<file path="src/rtl/dbg_monitor_if.sv">
// Byte-level link between the debug monitor and the shared uart.
// The monitor is the master: it consumes received bytes and strobes bytes out.
interface dbg_monitor_if;
  logic [7:0] rx_data;
  logic       rx_valid;
  logic       rx_re;
  logic [7:0] tx_data;
  logic       tx_we;
  logic       tx_busy;

  modport master (
    input  rx_data, rx_valid, tx_busy,
    output rx_re, tx_data, tx_we
  );

  modport slave (
    output rx_data, rx_valid, tx_busy,
    input  rx_re, tx_data, tx_we
  );
endinterface

</file>
<file path="src/rtl/dbg_monitor.sv">
// Debug monitor: run/halt/step clock-enable generator, probe display mux,
// and a UART command parser that dumps a snapshot of one probe as hex text.
module dbg_monitor #(
  parameter int NUM_PROBES   = 8,
  parameter int PROBE_W      = 32,
  parameter int DIV_W        = 26,
  parameter int DEFAULT_RATE = 24,
  localparam int SEL_W       = $clog2(NUM_PROBES)
) (
  input  logic                          clk,
  input  logic                          rst,
  input  logic [NUM_PROBES*PROBE_W-1:0] probe_bus,
  input  logic [SEL_W-1:0]              sw_sel,
  input  logic                          sw_half,
  dbg_monitor_if.master                 uart,
  output logic                          cpu_ce,
  output logic [15:0]                   disp,
  output logic                          halted,
  output logic                          dump_busy
);

  localparam int RATE_W  = $clog2(DIV_W);
  localparam int NIBBLES = PROBE_W / 4;
  localparam int NCHARS  = NIBBLES + 2;
  localparam int IDX_W   = $clog2(NCHARS + 1);

  localparam logic [7:0] CMD_HALT = 8'h68;
  localparam logic [7:0] CMD_GO   = 8'h67;
  localparam logic [7:0] CMD_STEP = 8'h73;
  localparam logic [7:0] CMD_FAST = 8'h2B;
  localparam logic [7:0] CMD_SLOW = 8'h2D;
  localparam logic [7:0] CMD_DUMP = 8'h64;
  localparam logic [7:0] CHAR_CR  = 8'h0D;
  localparam logic [7:0] CHAR_LF  = 8'h0A;

  localparam logic [DIV_W-1:0]  CNT_ONE  = DIV_W'(1);
  localparam logic [RATE_W-1:0] RATE_MAX = RATE_W'(DIV_W - 1);

  typedef enum logic [1:0] {
    ST_IDLE,
    ST_SEND,
    ST_SETTLE,
    ST_WAIT
  } tx_state_t;

  tx_state_t          tx_state;
  logic [DIV_W-1:0]   counter;
  logic [DIV_W-1:0]   terminal;
  logic [RATE_W-1:0]  rate;
  logic [SEL_W-1:0]   dump_ch;
  logic [PROBE_W-1:0] snap;
  logic [IDX_W-1:0]   idx;

  logic [PROBE_W-1:0] probe [NUM_PROBES];
  logic [PROBE_W-1:0] sel_probe;
  logic               accept;
  logic [7:0]         cmd;
  logic [7:0]         digit;
  logic               digit_ok;
  logic [3:0]         nib;
  logic [7:0]         next_char;

  always_comb begin
    for (int k = 0; k < NUM_PROBES; k++) probe[k] = probe_bus[k*PROBE_W +: PROBE_W];
  end

  // Unmatched selects (only possible when NUM_PROBES is not a power of two) read as 0.
  always_comb begin
    sel_probe = '0;
    for (int k = 0; k < NUM_PROBES; k++)
      if (sw_sel == SEL_W'(k)) sel_probe = probe[k];
  end

  // NOTE: rx_re is decoded combinationally so the byte is consumed and acted on
  // in the same cycle; a registered strobe would let a still-valid byte be taken twice.
  assign accept      = !rst && uart.rx_valid && (tx_state == ST_IDLE);
  assign uart.rx_re  = accept;
  assign cmd         = uart.rx_data;
  assign digit       = cmd - 8'h30;
  assign digit_ok    = (cmd >= 8'h30) && (cmd <= 8'h39) && (int'(digit) < NUM_PROBES);
  assign terminal    = (CNT_ONE << rate) - CNT_ONE;

  // NOTE: all state below uses non-blocking assignments so every block samples
  // the pre-edge values of the others, independent of evaluation order.
  always_ff @(posedge clk or posedge rst) begin
    if (rst) begin
      halted  <= 1'b0;
      rate    <= RATE_W'(DEFAULT_RATE);
      counter <= '0;
      cpu_ce  <= 1'b0;
      dump_ch <= '0;
    end else begin
      cpu_ce <= 1'b0;
      if (halted) begin
        counter <= '0;
      end else if (counter == terminal) begin
        cpu_ce  <= 1'b1;
        counter <= '0;
      end else begin
        counter <= counter + CNT_ONE;
      end

      if (accept) begin
        case (cmd)
          CMD_HALT: if (!halted) begin
            halted  <= 1'b1;
            counter <= '0;
            cpu_ce  <= 1'b0;
          end
          CMD_GO: if (halted) begin
            halted  <= 1'b0;
            counter <= '0;
          end
          CMD_STEP: if (halted) cpu_ce <= 1'b1;
          // A rate change restarts the period so a shorter rate never has to
          // wait for the counter to wrap past its old, larger terminal count.
          CMD_FAST: if (rate != '0) begin
            rate    <= rate - RATE_W'(1);
            counter <= '0;
          end
          CMD_SLOW: if (rate != RATE_MAX) begin
            rate    <= rate + RATE_W'(1);
            counter <= '0;
          end
          default: if (digit_ok) dump_ch <= digit[SEL_W-1:0];
        endcase
      end
    end
  end

  assign nib = snap[PROBE_W-1 -: 4];

  always_comb begin
    if (idx < IDX_W'(NIBBLES))
      next_char = (nib < 4'd10) ? 8'h30 + {4'h0, nib} : 8'h37 + {4'h0, nib};
    else if (idx == IDX_W'(NIBBLES))
      next_char = CHAR_CR;
    else
      next_char = CHAR_LF;
  end

  always_ff @(posedge clk or posedge rst) begin
    if (rst) begin
      tx_state     <= ST_IDLE;
      dump_busy    <= 1'b0;
      uart.tx_we   <= 1'b0;
      uart.tx_data <= '0;
      idx          <= '0;
      snap         <= '0;
    end else begin
      uart.tx_we <= 1'b0;
      case (tx_state)
        ST_IDLE: if (accept && cmd == CMD_DUMP) begin
          snap      <= probe[dump_ch];
          idx       <= '0;
          dump_busy <= 1'b1;
          tx_state  <= ST_SEND;
        end
        ST_SEND: if (!uart.tx_busy) begin
          uart.tx_data <= next_char;
          uart.tx_we   <= 1'b1;
          idx          <= idx + IDX_W'(1);
          if (idx < IDX_W'(NIBBLES)) snap <= snap << 4;
          tx_state     <= ST_SETTLE;
        end
        // The uart raises tx_busy one cycle after the strobe; skip that cycle.
        ST_SETTLE: tx_state <= ST_WAIT;
        ST_WAIT: if (!uart.tx_busy) begin
          if (idx == IDX_W'(NCHARS)) begin
            dump_busy <= 1'b0;
            tx_state  <= ST_IDLE;
          end else begin
            tx_state  <= ST_SEND;
          end
        end
        default: tx_state <= ST_IDLE;
      endcase
    end
  end

  always_ff @(posedge clk or posedge rst) begin
    if (rst) disp <= '0;
    else     disp <= sw_half ? sel_probe[PROBE_W-1 -: 16] : sel_probe[15:0];
  end

endmodule
</file>
<file path="src/flat_wrapper.sv">
// flat-port wrapper written by rule: the top's interface ports become plain ports
module dbg_monitor_flat 
#(
  parameter int NUM_PROBES   = 8,
  parameter int PROBE_W      = 32,
  parameter int DIV_W        = 26,
  parameter int DEFAULT_RATE = 24,
  localparam int SEL_W       = $clog2(NUM_PROBES)
)
  (clk, rst, probe_bus, sw_sel, sw_half, cpu_ce, disp, halted, dump_busy, uart_rx_data, uart_rx_valid, uart_tx_busy, uart_rx_re, uart_tx_data, uart_tx_we);
  dbg_monitor_if uart_i ();
  input  logic clk;
  input  logic rst;
  input  logic [NUM_PROBES*PROBE_W-1:0] probe_bus;
  input  logic [SEL_W-1:0] sw_sel;
  input  logic sw_half;
  output logic cpu_ce;
  output logic [15:0] disp;
  output logic halted;
  output logic dump_busy;
  input wire logic [$bits(uart_i.rx_data)-1:0] uart_rx_data;
  input wire logic [$bits(uart_i.rx_valid)-1:0] uart_rx_valid;
  input wire logic [$bits(uart_i.tx_busy)-1:0] uart_tx_busy;
  output wire logic [$bits(uart_i.rx_re)-1:0] uart_rx_re;
  output wire logic [$bits(uart_i.tx_data)-1:0] uart_tx_data;
  output wire logic [$bits(uart_i.tx_we)-1:0] uart_tx_we;
  assign uart_i.rx_data = uart_rx_data;
  assign uart_i.rx_valid = uart_rx_valid;
  assign uart_i.tx_busy = uart_tx_busy;
  assign uart_rx_re = uart_i.rx_re;
  assign uart_tx_data = uart_i.tx_data;
  assign uart_tx_we = uart_i.tx_we;
  dbg_monitor #(.NUM_PROBES(NUM_PROBES), .PROBE_W(PROBE_W), .DIV_W(DIV_W), .DEFAULT_RATE(DEFAULT_RATE)) u_core (.clk(clk), .rst(rst), .probe_bus(probe_bus), .sw_sel(sw_sel), .sw_half(sw_half), .uart(uart_i), .cpu_ce(cpu_ce), .disp(disp), .halted(halted), .dump_busy(dump_busy));
endmodule
</file>
<file path="config.mk">
export PLATFORM = asap7
export DESIGN_NAME = dbg_monitor_flat
export DESIGN_NICKNAME = d
export VERILOG_FILES = /design/src/rtl/dbg_monitor_if.sv /design/src/rtl/dbg_monitor.sv /design/src/flat_wrapper.sv
export SDC_FILE = /design/constraint.sdc
export NUM_CORES = 1
export LEC_CHECK = 0
export BUFFER_PORTS_ARGS = -buffer_cell BUFx2_ASAP7_75t_R
export CAP_MARGIN = 0
export CORE_ASPECT_RATIO = 1.25
export CORE_MARGIN = 2.5
export CORE_UTILIZATION = 33
export CORNER = BC
export CTS_CLUSTER_DIAMETER = 10
export DETAILED_ROUTE_END_ITERATION = 8
export SYNTH_ARGS = -nofsm -noshare
export SYNTH_HDL_FRONTEND = slang
export SYNTH_SLANG_ARGS = --single-unit
</file>
<file path="constraint.sdc">
# times in ps, capacitances in fF
create_clock -name clk -period 731 [get_ports clk]
set_input_delay 73.1 -clock clk [delete_from_list [all_inputs] [get_ports clk]]
set_output_delay 73.1 -clock clk [all_outputs]
set_load 5 [all_outputs]
</file>
<file path="asap7_excerpts/config.mk">
# From asap7/config.mk (excerpt)
# The design's config.mk overrides what is set with ?=.
export DONT_USE_CELLS          = *x1p*_ASAP7* *xp*_ASAP7*
export DONT_USE_CELLS          += SDF* ICG*
export MIN_ROUTING_LAYER       ?= M2
export MIN_CLK_ROUTING_LAYER   ?= M4
export MAX_ROUTING_LAYER       ?= M7
</file>
<file path="asap7_excerpts/tech.lef">
# From asap7/lef/asap7_tech_1x_201209.lef (excerpt)
LAYER M1
  TYPE ROUTING ;
  DIRECTION VERTICAL ;
  PITCH 0.036 ;
  WIDTH 0.018 ;
END M1
LAYER M2
  TYPE ROUTING ;
  DIRECTION HORIZONTAL ;
  WIDTH 0.018 ;
  PITCH 0.045 0.036 ;
END M2
LAYER M3
  TYPE ROUTING ;
  DIRECTION VERTICAL ;
  PITCH 0.036 ;
  WIDTH 0.018 ;
END M3
LAYER M4
  TYPE ROUTING ;
  DIRECTION HORIZONTAL ;
  PITCH 0.048 ;
  WIDTH 0.024 ;
END M4
LAYER M5
  TYPE ROUTING ;
  DIRECTION VERTICAL ;
  PITCH 0.048 ;
  WIDTH 0.024 ;
END M5
LAYER M6
  TYPE ROUTING ;
  DIRECTION HORIZONTAL ;
  PITCH 0.064 ;
  WIDTH 0.032 ;
END M6
LAYER M7
  TYPE ROUTING ;
  DIRECTION VERTICAL ;
  PITCH 0.064 ;
  WIDTH 0.032 ;
  TYPE ROUTING ;
  DIRECTION VERTICAL ;
END M7
# From asap7/lef/asap7sc7p5t_28_R_1x_220121a.lef (excerpt)
SITE asap7sc7p5t
  CLASS CORE ;
  SIZE 0.054 BY 0.270 ;
END asap7sc7p5t
</file>
<file path="asap7_excerpts/setRC.tcl">
# From asap7/setRC.tcl (excerpt)
# kohm/um and fF/um, for estimates until the routed wires are extracted.
set_layer_rc -layer M2 -resistance 4.62311E-02 -capacitance 1.84542E-01
set_layer_rc -layer M3 -resistance 3.63251E-02 -capacitance 1.53955E-01
set_layer_rc -layer M4 -resistance 2.03083E-02 -capacitance 1.89434E-01
set_layer_rc -layer M5 -resistance 1.93005E-02 -capacitance 1.71593E-01
set_layer_rc -layer M6 -resistance 1.18619E-02 -capacitance 1.76146E-01
set_layer_rc -layer M7 -resistance 1.25311E-02 -capacitance 1.47030E-01
set_wire_rc -signal -resistance 3.23151E-02 -capacitance 1.73323E-01
set_wire_rc -clock -resistance 5.13971E-02 -capacitance 1.44549E-01
</file>
<file path="asap7_excerpts/cells.lib">
/* Parts of the Liberty data used for synthesis and timing (excerpt, values as in the source). It
   holds, for a selection of cell families, the type with the most total area after synthesis of the
   first run. Some cells of the worst setup path after layout of the first run are included. Some of
   that path's arcs have their delay table, with only the index points near the path's slews and
   loads. Where several tables fit an arc's edges, the slowest sets its delay; tables that set no
   delay on this path are left out. All files have the units and conditions of the first. Other
   cells, attributes and tables are omitted. */
/* asap7/lib/NLDM/asap7sc7p5t_AO_RVT_FF_nldm_211120.lib.gz */
library (asap7sc7p5t_AO_RVT_FF_nldm_211120) {
  delay_model : table_lookup;
  capacitive_load_unit (1,ff);
  leakage_power_unit : "1pW";
  time_unit : "1ps";
  voltage_unit : "1V";
  nom_temperature : 0;
  nom_voltage : 0.77;
  operating_conditions (PVT_0P77V_0C) {
    process : 1;
    temperature : 0;
    voltage : 0.77;
  }
  lu_table_template (delay_template_7x7_x1) {
    variable_1 : input_net_transition;
    variable_2 : total_output_net_capacitance;
  }
  cell (AO21x1_ASAP7_75t_R) {
    area : 0.08748;
    leakage_power () {
      value : 82.0151;
    }
    pin (Y) {
      direction : output;
      function : "(A1 * A2) + (B)";
    }
    pin (A1) {
      direction : input;
      capacitance : 0.620008;
    }
    pin (A2) {
      direction : input;
      capacitance : 0.634173;
    }
    pin (B) {
      direction : input;
      capacitance : 0.634463;
    }
  }
  cell (AOI21x1_ASAP7_75t_R) {
    area : 0.11664;
    pin (Y) {
      direction : output;
      function : "(!A1 * !B) + (!A2 * !B)";
      timing () {
        related_pin : "B";
        timing_sense : negative_unate;
        timing_type : combinational;
        when : "(A1 * !A2)";
        cell_rise (delay_template_7x7_x1) {
          index_1 ("5, 10, 20");
          index_2 ("0.72, 1.44, 2.88");
          values ( \
            "7.57425, 9.47029, 13.229", \
            "9.04459, 10.9626, 14.6989", \
            "11.4443, 13.8547, 17.8818" \
          );
        }
      }
    }
    pin (A1) {
      direction : input;
      capacitance : 1.23979;
    }
    pin (A2) {
      direction : input;
      capacitance : 1.08977;
    }
    pin (B) {
      direction : input;
      capacitance : 1.24162;
    }
  }
}
/* asap7/lib/NLDM/asap7sc7p5t_INVBUF_RVT_FF_nldm_220122.lib.gz */
library (asap7sc7p5t_INVBUF_RVT_FF_nldm_211120) {
  lu_table_template (delay_template_7x7_x1) {
    variable_1 : input_net_transition;
    variable_2 : total_output_net_capacitance;
  }
  cell (INVx1_ASAP7_75t_R) {
    area : 0.04374;
    pin (Y) {
      direction : output;
      function : "!A";
      timing () {
        related_pin : "A";
        timing_sense : negative_unate;
        timing_type : combinational;
        cell_fall (delay_template_7x7_x1) {
          index_1 ("160, 320");
          index_2 ("23.04, 46.08");
          values ( \
            "104.651, 159.314", \
            "137.12, 207.424" \
          );
        }
      }
    }
    pin (A) {
      direction : input;
      capacitance : 0.683716;
    }
  }
}
/* asap7/lib/NLDM/asap7sc7p5t_OA_RVT_FF_nldm_211120.lib.gz */
library (asap7sc7p5t_OA_RVT_FF_nldm_211120) {
  cell (OA211x2_ASAP7_75t_R) {
    area : 0.11664;
    leakage_power () {
      value : 109.87;
    }
    pin (Y) {
      direction : output;
      function : "(A1 * B * C) + (A2 * B * C)";
    }
    pin (A1) {
      direction : input;
      capacitance : 0.541166;
    }
    pin (A2) {
      direction : input;
      capacitance : 0.570419;
    }
    pin (B) {
      direction : input;
      capacitance : 0.437017;
    }
    pin (C) {
      direction : input;
      capacitance : 0.447261;
    }
  }
}
/* asap7/lib/NLDM/asap7sc7p5t_SIMPLE_RVT_FF_nldm_211120.lib.gz */
library (asap7sc7p5t_SIMPLE_RVT_FF_nldm_250407) {
  lu_table_template (delay_template_7x7) {
    variable_1 : input_net_transition;
    variable_2 : total_output_net_capacitance;
  }
  cell (NAND2x1_ASAP7_75t_R) {
    area : 0.08748;
    cell_leakage_power : 73.0228;
    leakage_power () {
      value : 73.0228;
    }
    pin (Y) {
      direction : output;
      function : "(!A) + (!B)";
    }
    pin (A) {
      direction : input;
      capacitance : 1.07898;
    }
    pin (B) {
      direction : input;
      capacitance : 1.08055;
    }
  }
  cell (OR5x1_ASAP7_75t_R) {
    area : 0.11664;
    pin (Y) {
      direction : output;
      function : "(A) + (B) + (C) + (D) + (E)";
      timing () {
        related_pin : "E";
        timing_sense : positive_unate;
        timing_type : combinational;
        cell_rise (delay_template_7x7) {
          index_1 ("20, 40");
          index_2 ("2.88, 5.76, 11.52, 23.04");
          values ( \
            "25.7456, 33.582, 48.8742, 79.187", \
            "30.4113, 38.2622, 53.5598, 83.8736" \
          );
        }
      }
    }
    pin (A) {
      direction : input;
      capacitance : 0.56734;
    }
    pin (B) {
      direction : input;
      capacitance : 0.522478;
    }
    pin (C) {
      direction : input;
      capacitance : 0.520474;
    }
    pin (D) {
      direction : input;
      capacitance : 0.52088;
    }
    pin (E) {
      direction : input;
      capacitance : 0.561649;
    }
  }
}
/* asap7/lib/NLDM/asap7sc7p5t_SEQ_RVT_FF_nldm_220123.lib */
library (asap7sc7p5t_SEQ_RVT_FF_nldm_220123) {
  lu_table_template (delay_template_7x7) {
    variable_1 : input_net_transition;
    variable_2 : total_output_net_capacitance;
  }
  cell (DFFASRHQNx1_ASAP7_75t_R) {
    area : 0.37908;
    leakage_power () {
      value : 190.671;
    }
    pin (QN) {
      direction : output;
      function : "IQN";
      timing () {
        related_pin : "CLK";
        timing_sense : non_unate;
        timing_type : rising_edge;
        cell_fall (delay_template_7x7) {
          index_1 ("10, 20");
          index_2 ("2.88, 5.76, 11.52");
          values ( \
            "48.2945, 57.9249, 73.4601", \
            "51.0991, 60.73, 76.2625" \
          );
        }
      }
    }
    pin (CLK) {
      direction : input;
      capacitance : 0.503152;
    }
    pin (D) {
      direction : input;
      capacitance : 0.623429;
    }
    pin (RESETN) {
      direction : input;
      capacitance : 0.802909;
    }
    pin (SETN) {
      direction : input;
      capacitance : 1.16446;
    }
    ff (IQN,IQNN) {
      clear : "!SETN";
      clocked_on : "CLK";
      next_state : "!D";
      preset : "!RESETN";
    }
  }
}
</file>
* The excerpt's cells in the synthesized netlist of the first run
** Instances and area
- DFFASRHQNx1 :: count 98, total area 37.150 um^2
- OA211x2 :: count 156, total area 18.196 um^2
- NAND2x1 :: count 141, total area 12.335 um^2
- AO21x1 :: count 124, total area 10.848 um^2
- INVx1 :: count 196, total area 8.573 um^2
- AOI21x1 :: count 25, total area 2.916 um^2
- OR5x1 :: count 9, total area 1.050 um^2
- other types (30) :: count 565, total area 57.606 um^2
- total :: count 1314, total area 148.672 um^2

* Slew, load and delay along the final worst setup path of the first run
Extracted parasitics: loads include the wires, and delays are computed at the effective capacitance, not at the whole load.
** Start of the path
- Kind :: flip-flop to flip-flop
- Clock arrival at the launching flip-flop :: 44.8 ps
** Arcs
- DFFASRHQNx1 :: arc CLK to QN, transitions rise to fall, wire delay to the input 0.0 ps, slew at the input 16.5 ps, fanout 5, output load 4.49 fF, cell delay 55.3 ps
- INVx1 :: arc A to Y, transitions fall to rise, wire delay to the input 0.4 ps, slew at the input 36.6 ps, fanout 11, output load 8.51 fF, cell delay 36.0 ps
- OR4x1 :: arc B to Y, transitions rise to rise, wire delay to the input 0.5 ps, slew at the input 58.3 ps, fanout 5, output load 5.22 fF, cell delay 30.2 ps
- OR5x1 :: arc E to Y, transitions rise to rise, wire delay to the input 1.7 ps, slew at the input 35.7 ps, fanout 11, output load 11.33 fF, cell delay 49.7 ps
- AO32x1 :: arc B2 to Y, transitions rise to rise, wire delay to the input 4.3 ps, slew at the input 76.2 ps, fanout 29, output load 33.18 fF, cell delay 111.0 ps
- INVx1 :: arc A to Y, transitions rise to fall, wire delay to the input 5.0 ps, slew at the input 211.9 ps, fanout 32, output load 25.26 fF, cell delay 113.8 ps
- OA211x2 :: arc B to Y, transitions fall to fall, wire delay to the input 15.6 ps, slew at the input 180.9 ps, fanout 1, output load 1.30 fF, cell delay 68.2 ps
- AOI21x1 :: arc B to Y, transitions fall to rise, wire delay to the input 0.1 ps, slew at the input 15.6 ps, fanout 1, output load 0.72 fF, cell delay 10.4 ps
** End of the path
- Arrival :: 546.9 ps
- Required time :: 759.5 ps
- Slack :: 212.6 ps

==> results of run 1 <==
critical path, cell delays in order, from the launching register on:
cell,delay [ps]
DFFASRHQNx1,55
INVx1,36
OR4x1,30
OR5x1,50
AO32x1,111
INVx1,114
OA211x2,68
AOI21x1,10
path summary, 6_finish.rpt:
kind                       cells past startpoint          startpoint               end
setup / recovery                               7  u_core.tx_state[0]    u_core.snap[8]
hold / removal                                 1     u_core.snap[12]   u_core.snap[12]
setup reg to reg                               7  u_core.tx_state[0]    u_core.snap[8]
hold reg to reg                                1     u_core.snap[12]   u_core.snap[12]
max in group asynchronous                      3                 rst   u_core.disp[15]
min in group asynchronous                      2                 rst  u_core.dump_busy
state kept, by name, summed over array words and instances, names as in the netlist:
| register | cells |
|---|---|
| u_core.snap | 32 |
| u_core.counter | 26 |
| u_core.disp | 16 |
| u_core.uart.tx_data | 6 |
| u_core.rate | 5 |
| u_core.idx | 4 |
| u_core.dump_ch | 3 |
| u_core.tx_state | 2 |
| u_core.cpu_ce | 1 |
| u_core.dump_busy | 1 |
| u_core.halted | 1 |
| u_core.uart.tx_we | 1 |
power by group:
part	internal, W	switching, W	total [W]
clock	0.0000654	0.0000886	0.000154
sequential	0.000237	0.0000524	0.000289
combinational	0.000279	0.000289	0.000568
total	0.000581	0.000430	0.00101
logic make-up (layout without fill, tap and decap cells):
logic type,Yosys count,count (layout),synth area share [%]
DFF,98,98,24.99
AOI/OAI and AO/OA,469,469,35.46
adders and majority gates,2,2,0.2746
and+or+nand+nor,411,411,25.02
xor gates and xnor gates,25,25,2.697
other,2,99,0.05884
buffers and inverters,307,519,11.50
layer usage:
metal / track usage (%) / wire [µm]
M2: 18.28 / 1835
M3: 17.63 / 2535
M4: 6.629 / 963
M5: 5.656 / 511
M6: 0 / 0
M7: 0 / 3
placed cells by master, fill, tap and decap left out, types with 32 or more instances in the layout:
cell type,instances
AND2x2,56
AND3x1,32
AO21x1,124
AO221x1,36
AO32x1,50
BUFx2,299
DFFASRHQNx1,98
INVx1,195
NAND2x1,141
OA211x2,156
OR3x1,110
TIEHIx1,98
final cells by class:
class                   instances  area, µm²  area share, %
clock buffers                   9      1.575         0.8996
clock inverters                 7      1.429         0.8163
inverters                     196      8.588          4.906
multi-input cells             907      94.33          53.89
flip-flops and latches         98      37.15          21.22
well taps                     174      5.074          2.899
tie cells                      99      4.330          2.474
repair buffers                307      22.56          12.89
metrics by stage:
stage	cell area [µm²]	hold slack [ps]	cells	power, W	util (%)
after floorplan	152.9	36.15	1411	0.0007363	-
after global placement	172.0	37.79	1781	0.0008493	38.75
after detailed placement	172.0	38.21	1781	0.0008547	38.75
after CTS	175.0	38.42	1797	0.001007	39.43
after global routing	175.0	39.42	1797	0.001043	39.43
final	175.0	38.75	1797	0.001011	39.43
==> metrics.csv, run 1 <==
metric,value,unit
synthToLayoutAreaGrowth,17.73,%
synth.top_cell.area_share,24.99,%
reg2reg_slack,213,ps
wire_per_inst,3.255,µm
rows,87,
root_buffer,BUFx8,
grt_max_degree,114,
drc,0,
nets,1892,
core,444.0,µm²
yosys-top-cells-count,"INVx1, OA211x2, NAND2x1",
portBuffers,299,
fin_setup_tns,0,ps
synth_cell_types,37,
syn-instance-count,1314,
hold_viol,0,
syn_area_per_cell,0.1131,µm²
finalCritPeriodShare,70.92,%
critPathRequiredTime,759,ps
drv_cap,0,
drive_above_1_share,38.32,%
grt_overflow_total,0,
vias,14314,
path_max_fanout,32,
numClockSinks,98,
setup_viol,0,
ctsResizeCount,0,
grtUsageTotal,9.711,%
clkLatencyLatePin,45,ps
fillerInstances,2463,
cts_buffers,9,
syn-cell-area,148.7,µm²
crit_arrival,547,ps
dp_hpwl,4445,µm
finalWirelength,5850,µm
dp_slack,223.7,ps
async_flop_share,100.0,%
fp.dieArea,689.1,µm²
hold_buffers,0,
drtIter0Drc,573,
rsz0062_at_grt,no,
slew_viol_final,0,
min_path_type,reg -> reg,
vias_per_cell,7.965,
cp-start-kind,flip-flop,
cts_tree,built,
fmax,1929,MHz
htree_levels,3,
p_per_area,5776,nW/µm²
finalCriticalPeriod,518.4,ps
ys_ff_latch,98,
skew,3.446,ps
place.gp.congestion,0.5973,
ys.flop_type,DFFASRHQNx1,
synth_top_area_cell,DFFASRHQNx1,
grt_pass1_wl,8135,µm
post-synth-top-count-cell,INVx1,
tightestPinTransition,290.4,ps
grt_pass1_vias,12891,
path_clk_slew,17,ps
leakagePower,97.44,nW
crit_type,reg -> reg,
fp.dieH,28.73,µm
die_w,23.98,µm
irDropWorstVdd,1.788,mV
postCtsSetupBuffers,0,
ys_warn_count,1,
initial_core_util,33.49,%
ios,301,
seq_area_frac_synth,24.99,%
dr.pass1.iters,4,
cts_buffer_depth,2,
status,completed,
synth_area_leaders,"DFFASRHQNx1, OA211x2, NAND2x1",
max_slew_margin,9.263,%
diodes,0,
setup_slack,212.6,ps
ant_nets,0,
crit_path_end_kind,flip-flop,
Note: power is estimated with default switching activity, not from simulation.
==> inputs of run 2 (changes only) <==
==> constraint.sdc (replaced) <==
# times in ps, capacitances in fF
create_clock -name clk -period 500 [get_ports clk]
set_input_delay 50 -clock clk [delete_from_list [all_inputs] [get_ports clk]]
set_output_delay 50 -clock clk [all_outputs]
set_load 5 [all_outputs]
==> metrics.csv, run 2 (synthesis gave the netlist of run 1 again) <==
metric,value,unit,change
vias_per_cell,8.046,,was 7.965
dp_hpwl,4463,µm,was 4445 µm
largest_registers,"u_core.snap (32), u_core.counter (26), u_core.disp (16)",,unchanged
hold_buffers,0,,unchanged
p_per_area,8492,nW/µm²,was 5776 nW/µm²
path_clk_slew,14,ps,was 17 ps
drtIter0Drc,603,,was 573
grt_pass1_wl,8111,µm,was 8135 µm
cp-start-kind,flip-flop,,unchanged
wire_per_inst,3.210,µm,was 3.255 µm
portBuffers,299,,unchanged
grtUsageTotal,9.659,%,was 9.711%
fin_area,175.9,µm²,was 175.0 µm²
htree_levels,3,,unchanged
postCtsSetupBuffers,0,,unchanged
hold_start,uart_tx_busy,,was u_core.snap[12]
cts_buffers,9,,unchanged
min_path_type,in -> reg,,was reg -> reg
finalCritPeriodShare,74.17,%,was 70.92%
status,completed,,unchanged
drc,0,,unchanged
reg2reg_slack,129,ps,was 213 ps
root_buffer,BUFx8,,unchanged
nets,1902,,"was 1,892"
hold_viol,0,,unchanged
fin_setup_tns,0,ps,unchanged
vias,14540,,"was 14,314"
cts_tree,built,,unchanged
crit_type,reg -> reg,,unchanged
path_max_fanout,32,,unchanged
largest_reg_flops,32,,unchanged
tightestPinTransition,238.2,ps,was 290.4 ps
drv_cap,0,,unchanged
r2r-start,u_core.tx_state[0],,unchanged
layout_commonest_cell,BUFx2,,unchanged
setup_viol,0,,unchanged
grt_overflow_total,0,,unchanged
p_total,0.001494,W,was 0.001011 W
place_area,173.0,µm²,was 172.0 µm²
core,444.0,µm²,unchanged
busiest_layer,M2,,unchanged
use_m2,17.95,%,was 18.28%
grt_max_degree,105,,was 114
ctsResizeCount,0,,unchanged
cts_buffer_depth,2,,unchanged
clkLatencyLatePin,44,ps,was 45 ps
use_m3,17.36,%,was 17.63%
final_cell_mix,"BUFx2, INVx1, OA211x2",,unchanged
fillerInstances,2347,,"was 2,463"
diodes,0,,unchanged
finalCriticalPeriod,370.8,ps,was 518.4 ps
initial_core_util,33.49,%,unchanged
whs_endpoint,u_core.tx_state[0],,was u_core.snap[12]
irDropWorstVdd,2.637,mV,was 1.788 mV
r2r-end,u_core.snap[29],,was u_core.snap[8]
critPathRequiredTime,536,ps,was 759 ps
rsz0062_at_grt,no,,unchanged
die_w,23.98,µm,unchanged
hold_depth,3,,was 1
r2r_cells,7,,unchanged
fmax,2697,MHz,was 1929 MHz
ios,301,,unchanged
crit_arrival,407,ps,was 547 ps
dr.pass1.iters,4,,unchanged
numClockSinks,98,,unchanged
use_m4,6.657,%,was 6.629%
dpl.cell_count,1791,,"was 1,781"
grt_pass1_vias,12738,,"was 12,891"
synthToLayoutAreaGrowth,18.31,%,was 17.73%
regMostFlops,u_core.snap,,unchanged
fp.dieH,28.73,µm,unchanged
skew,3.378,ps,was 3.446 ps
slew_viol_final,0,,unchanged
max_slew_margin,25.55,%,was 9.263%
leakagePower,98.84,nW,was 97.44 nW
fp.dieArea,689.1,µm²,unchanged
finalWirelength,5801,µm,was 5850 µm
rows,87,,unchanged
drive_above_1_share,38.70,%,was 38.32%
ant_nets,0,,unchanged
crit_path_end_kind,flip-flop,,unchanged
place.gp.congestion,0.6068,,was 0.5973
finalNonFillerCells,1807,,"was 1,797"
## run 2: cell count changes in the layout (fill, tap and decap cells not counted), sizes merged
| cell | change |
|---|---|
| BUF | +14 |
| CKINVDC | -2 |
| INV | -2 |
## run 2: layer usage
layer  part of all wire [%]  routed length [µm]  up-vias
M1                        -                   -     5218
M2                       30                1767     7826
M3                       43                2474     1266
M4                       17                 989      222
M5                      9.7                 560        4
M6                        0                   0        4
M7                     0.16                   9        -
## run 2: where the power goes
part,internal [W],leakage [nW],switching [W]
logic,0.000402,85.4,0.000433
registers,0.000347,11.1,0.0000683
clock network,0.000129,2.36,0.000115
## run 2: how the worst max path moves through the flow
stage / start / end / cells after the start / slack (ps)
4_1_cts: u_core.tx_state[0] / u_core.snap[29] / 7 / 138
5_1_grt: u_core.tx_state[0] / u_core.snap[30] / 7 / 119
3_5_place_dp: u_core.tx_state[0] / u_core.snap[29] / 7 / 141
6_report: u_core.tx_state[0] / u_core.snap[29] / 7 / 129
3_3_place_gp: u_core.rate[4] / u_core.counter[9] / 8 / 147
2_1_floorplan: rst / u_core.rate[3] / 1 / 193
## run 2: layout make-up
cell class | count | area [µm²] | area share, %
multi-input combinational | 907 | 94.33 | 53.63
sequential | 98 | 37.15 | 21.12
timing repair buffer | 317 | 23.55 | 13.39
inverter | 196 | 8.588 | 4.882
tap | 174 | 5.074 | 2.885
tie | 99 | 4.330 | 2.462
clock buffer | 13 | 2.347 | 1.335
clock inverter | 3 | 0.5249 | 0.2984
## run 2: worst max-delay path, stage by stage (launching register included)
cell         delay, ps
DFFASRHQNx1         54
INVx1               32
OR4x1               45
OR5x1               62
AO32x1              40
INVx1               68
OA211x2             37
AOI21x1              7
## run 2: per-stage QoR
step	worst slack (ps)	utilization (%)	hold WS, ps
3_3_place_gp	146.8	38.97	37.23
3_5_place_dp	140.7	38.97	37.87
5_1_grt	118.7	39.62	20.73
6_report	129.2	39.62	24.55
2_1_floorplan	192.6	-	36.15
4_1_cts	137.6	39.62	20.96
==> inputs of run 3 (changes only) <==
--- a/config.mk
+++ b/config.mk
@@ -5,6 +5,7 @@
 export SDC_FILE = /design/constraint.sdc
 export NUM_CORES = 1
 export LEC_CHECK = 0
+export ABC_AREA = 1
 export BUFFER_PORTS_ARGS = -buffer_cell BUFx2_ASAP7_75t_R
 export CAP_MARGIN = 0
 export CORE_ASPECT_RATIO = 1.25
==> constraint.sdc (replaced) <==
# times in ps, capacitances in fF
create_clock -name clk -period 310 [get_ports clk]
set_input_delay 31 -clock clk [delete_from_list [all_inputs] [get_ports clk]]
set_output_delay 31 -clock clk [all_outputs]
set_load 5 [all_outputs]
==> metrics.csv, run 3 <==
metric,value,unit,change
drc,0,,unchanged
syn_area_per_cell,0.1207,µm²,was 0.1131 µm²
crit_path_end_kind,flip-flop,,unchanged
synth_cell_types,43,,was 37
fin_setup_tns,0,ps,unchanged
htree_levels,3,,unchanged
finalCritPeriodShare,93.31,%,was 74.17%
grt_pass1_vias,13867,,"was 12,738"
status,completed,,unchanged
final_core_util,39.82,%,was 39.62%
finalCriticalPeriod,289.3,ps,was 370.8 ps
hold_viol,0,,unchanged
tightestPinTransition,166.1,ps,was 238.2 ps
drv_cap,0,,unchanged
setup_viol,0,,unchanged
crit_type,reg -> reg,,unchanged
core,488.3,µm²,was 444.0 µm²
synthToLayoutAreaGrowth,18.66,%,was 18.31%
root_buffer,BUFx8,,unchanged
diodes,0,,unchanged
path_max_fanout,14,,was 32
largest_reg_flops,32,,unchanged
fp.dieH,29.91,µm,was 28.73 µm
regMostFlops,u_core.snap,,unchanged
ant_nets,0,,unchanged
leakagePower,106.6,nW,was 98.84 nW
critPathRequiredTime,340,ps,was 536 ps
grt_pass1_wl,8608,µm,was 8111 µm
grt_overflow_total,0,,unchanged
irDropWorstVdd,5.139,mV,was 2.637 mV
seq_area_frac_synth,22.68,%,was 24.99%
initial_core_util,33.56,%,was 33.49%
fp.dieArea,745.7,µm²,was 689.1 µm²
cts_tree,built,,unchanged
grt_max_degree,90,,was 105
wire_per_inst,3.182,µm,was 3.210 µm
nets,1987,,"was 1,902"
slew_viol_final,0,,unchanged
numClockSinks,98,,unchanged
rows,91,,was 87
cts_buffers,9,,unchanged
skew,3.645,ps,was 3.378 ps
min_path_type,in -> reg,,unchanged
drtIter0Drc,369,,was 603
dp_hpwl,4885,µm,was 4463 µm
ys.flop_type,DFFASRHQNx1,,unchanged
clkLatencyLatePin,45,ps,was 44 ps
ios,301,,unchanged
synth.top_cell.area_share,22.68,%,was 24.99%
fmax,3457,MHz,was 2697 MHz
synth_area_leaders,"DFFASRHQNx1, AO21x1, OAI21x1",,"was DFFASRHQNx1, OA211x2, NAND2x1"
p_per_area,15020,nW/µm²,was 8492 nW/µm²
postCtsSetupBuffers,0,,unchanged
vias,15117,,"was 14,540"
post-synth-top-count-cell,AO21x1,,was INVx1
rsz0062_at_grt,no,,unchanged
die_w,24.93,µm,was 23.98 µm
cp-start-kind,flip-flop,,unchanged
portBuffers,299,,unchanged
ctsResizeCount,0,,unchanged
finalWirelength,6046,µm,was 5801 µm
cts_buffer_depth,2,,unchanged
dr.pass1.iters,4,,unchanged
max_slew_margin,48.10,%,was 25.55%
syn-cell-area,163.8,µm²,was 148.7 µm²
ys_ff_latch,98,,unchanged
ys_warn_count,1,,unchanged
syn-instance-count,1357,,"was 1,314"
final_cell_mix,"BUFx2, AO21x1, INVx1",,"was BUFx2, INVx1, OA211x2"
path_clk_slew,16,ps,was 14 ps
async_flop_share,100.0,%,unchanged
drive_above_1_share,36.32,%,was 38.70%
largest_registers,"u_core.snap (32), u_core.counter (26), u_core.disp (16)",,unchanged
synth_top_area_cell,DFFASRHQNx1,,unchanged
crit_arrival,319,ps,was 407 ps
place.gp.congestion,0.6057,,was 0.6068
vias_per_cell,7.956,,was 8.046
layout_commonest_cell,BUFx2,,unchanged
yosys-top-cells-count,"AO21x1, INVx1, NOR2x1",,"was INVx1, OA211x2, NAND2x1"
grtUsageTotal,9.485,%,was 9.659%
run 3: logic make-up after synthesis:
group / Yosys count / synth area share, %
fa+ha+maj: 2 / 0.2492
other cells: 2 / 0.05340
compound gates: 610 / 42.64
xor+xnor: 38 / 3.729
flops: 98 / 22.68
buf+inv: 262 / 9.647
simple gates: 345 / 21.00
run 3: per-layer routing:
layer | track usage [%] | vias to the layer above | wire (µm)
M1 | - | 5407 | -
M6 | 0 | 0 | 0
M7 | 0 | - | 0
M3 | 19.29 | 1230 | 2898
M2 | 18.04 | 8295 | 1879
M5 | 2.917 | 0 | 286
M4 | 6.131 | 185 | 982
run 3: final timing paths:
check | startpoint | to | slack (ps) | depth (start not counted)
setup / recovery | u_core.rate[3] | u_core.counter[3] | 21 | 12
hold / removal | probe_bus[231] | u_core.disp[7] | 3 | 3
setup reg to reg | u_core.rate[3] | u_core.counter[3] | 21 | 12
hold reg to reg | u_core.snap[1] | u_core.snap[1] | 38 | 1
max in group asynchronous | rst | u_core.rate[4] | 181 | 5
min in group asynchronous | rst | u_core.disp[5] | 15 | 4
run 3: through the flow:
| step | instances | area [µm²] | power, W | hold WS, ps | setup slack (ps) |
|---|---|---|---|---|---|
| after floorplan | 1454 | 168.1 | 0.002211 | 33.92 | 32.25 |
| after global placement | 1877 | 191.6 | 0.002544 | 37.47 | 28.47 |
| after detailed placement | 1877 | 191.6 | 0.002554 | 37.57 | 24.54 |
| after CTS | 1900 | 194.4 | 0.002915 | 0.07400 | 22.70 |
| after global routing | 1900 | 194.4 | 0.003021 | 0.2778 | 9.054 |
| final | 1900 | 194.4 | 0.002921 | 3.325 | 20.74 |
run 3: critical path, cell delays in order (launching register included):
cell and delay (ps):
DFFASRHQNx1 71, BUFx3 29, AOI21x1 15, OAI21x1 16, NOR2x2 19, AOI21x1 17, INVx2 7, NAND2x1 9
NOR2x1 11, NAND3x1 13, OAI21x1 12, BUFx3 36, NOR2x1 13
run 3: final cells by class:
cell class	count	area, µm²
Clock buffer	12	1.954
Clock inverter	4	0.3937
Fill cell	2607	293.8
Inverter	152	6.867
Multi-Input combinational cell	995	110.8
Sequential cell	98	37.15
Tap cell	182	5.307
Tie cell	99	4.330
Timing Repair Buffer	358	27.61
run 3: power by group:
group          switching [W]  total, W  internal (W)
combinational        0.00105   0.00191      0.000861
sequential          0.000109  0.000648      0.000538
clock               0.000187  0.000359      0.000171
total                0.00135   0.00292       0.00157
run 3: repair_timing:
item	in CTS	in global routing
hold buffers	7	0
endpoints found under the hold margin	13	0
endpoints found under the setup margin	0	0
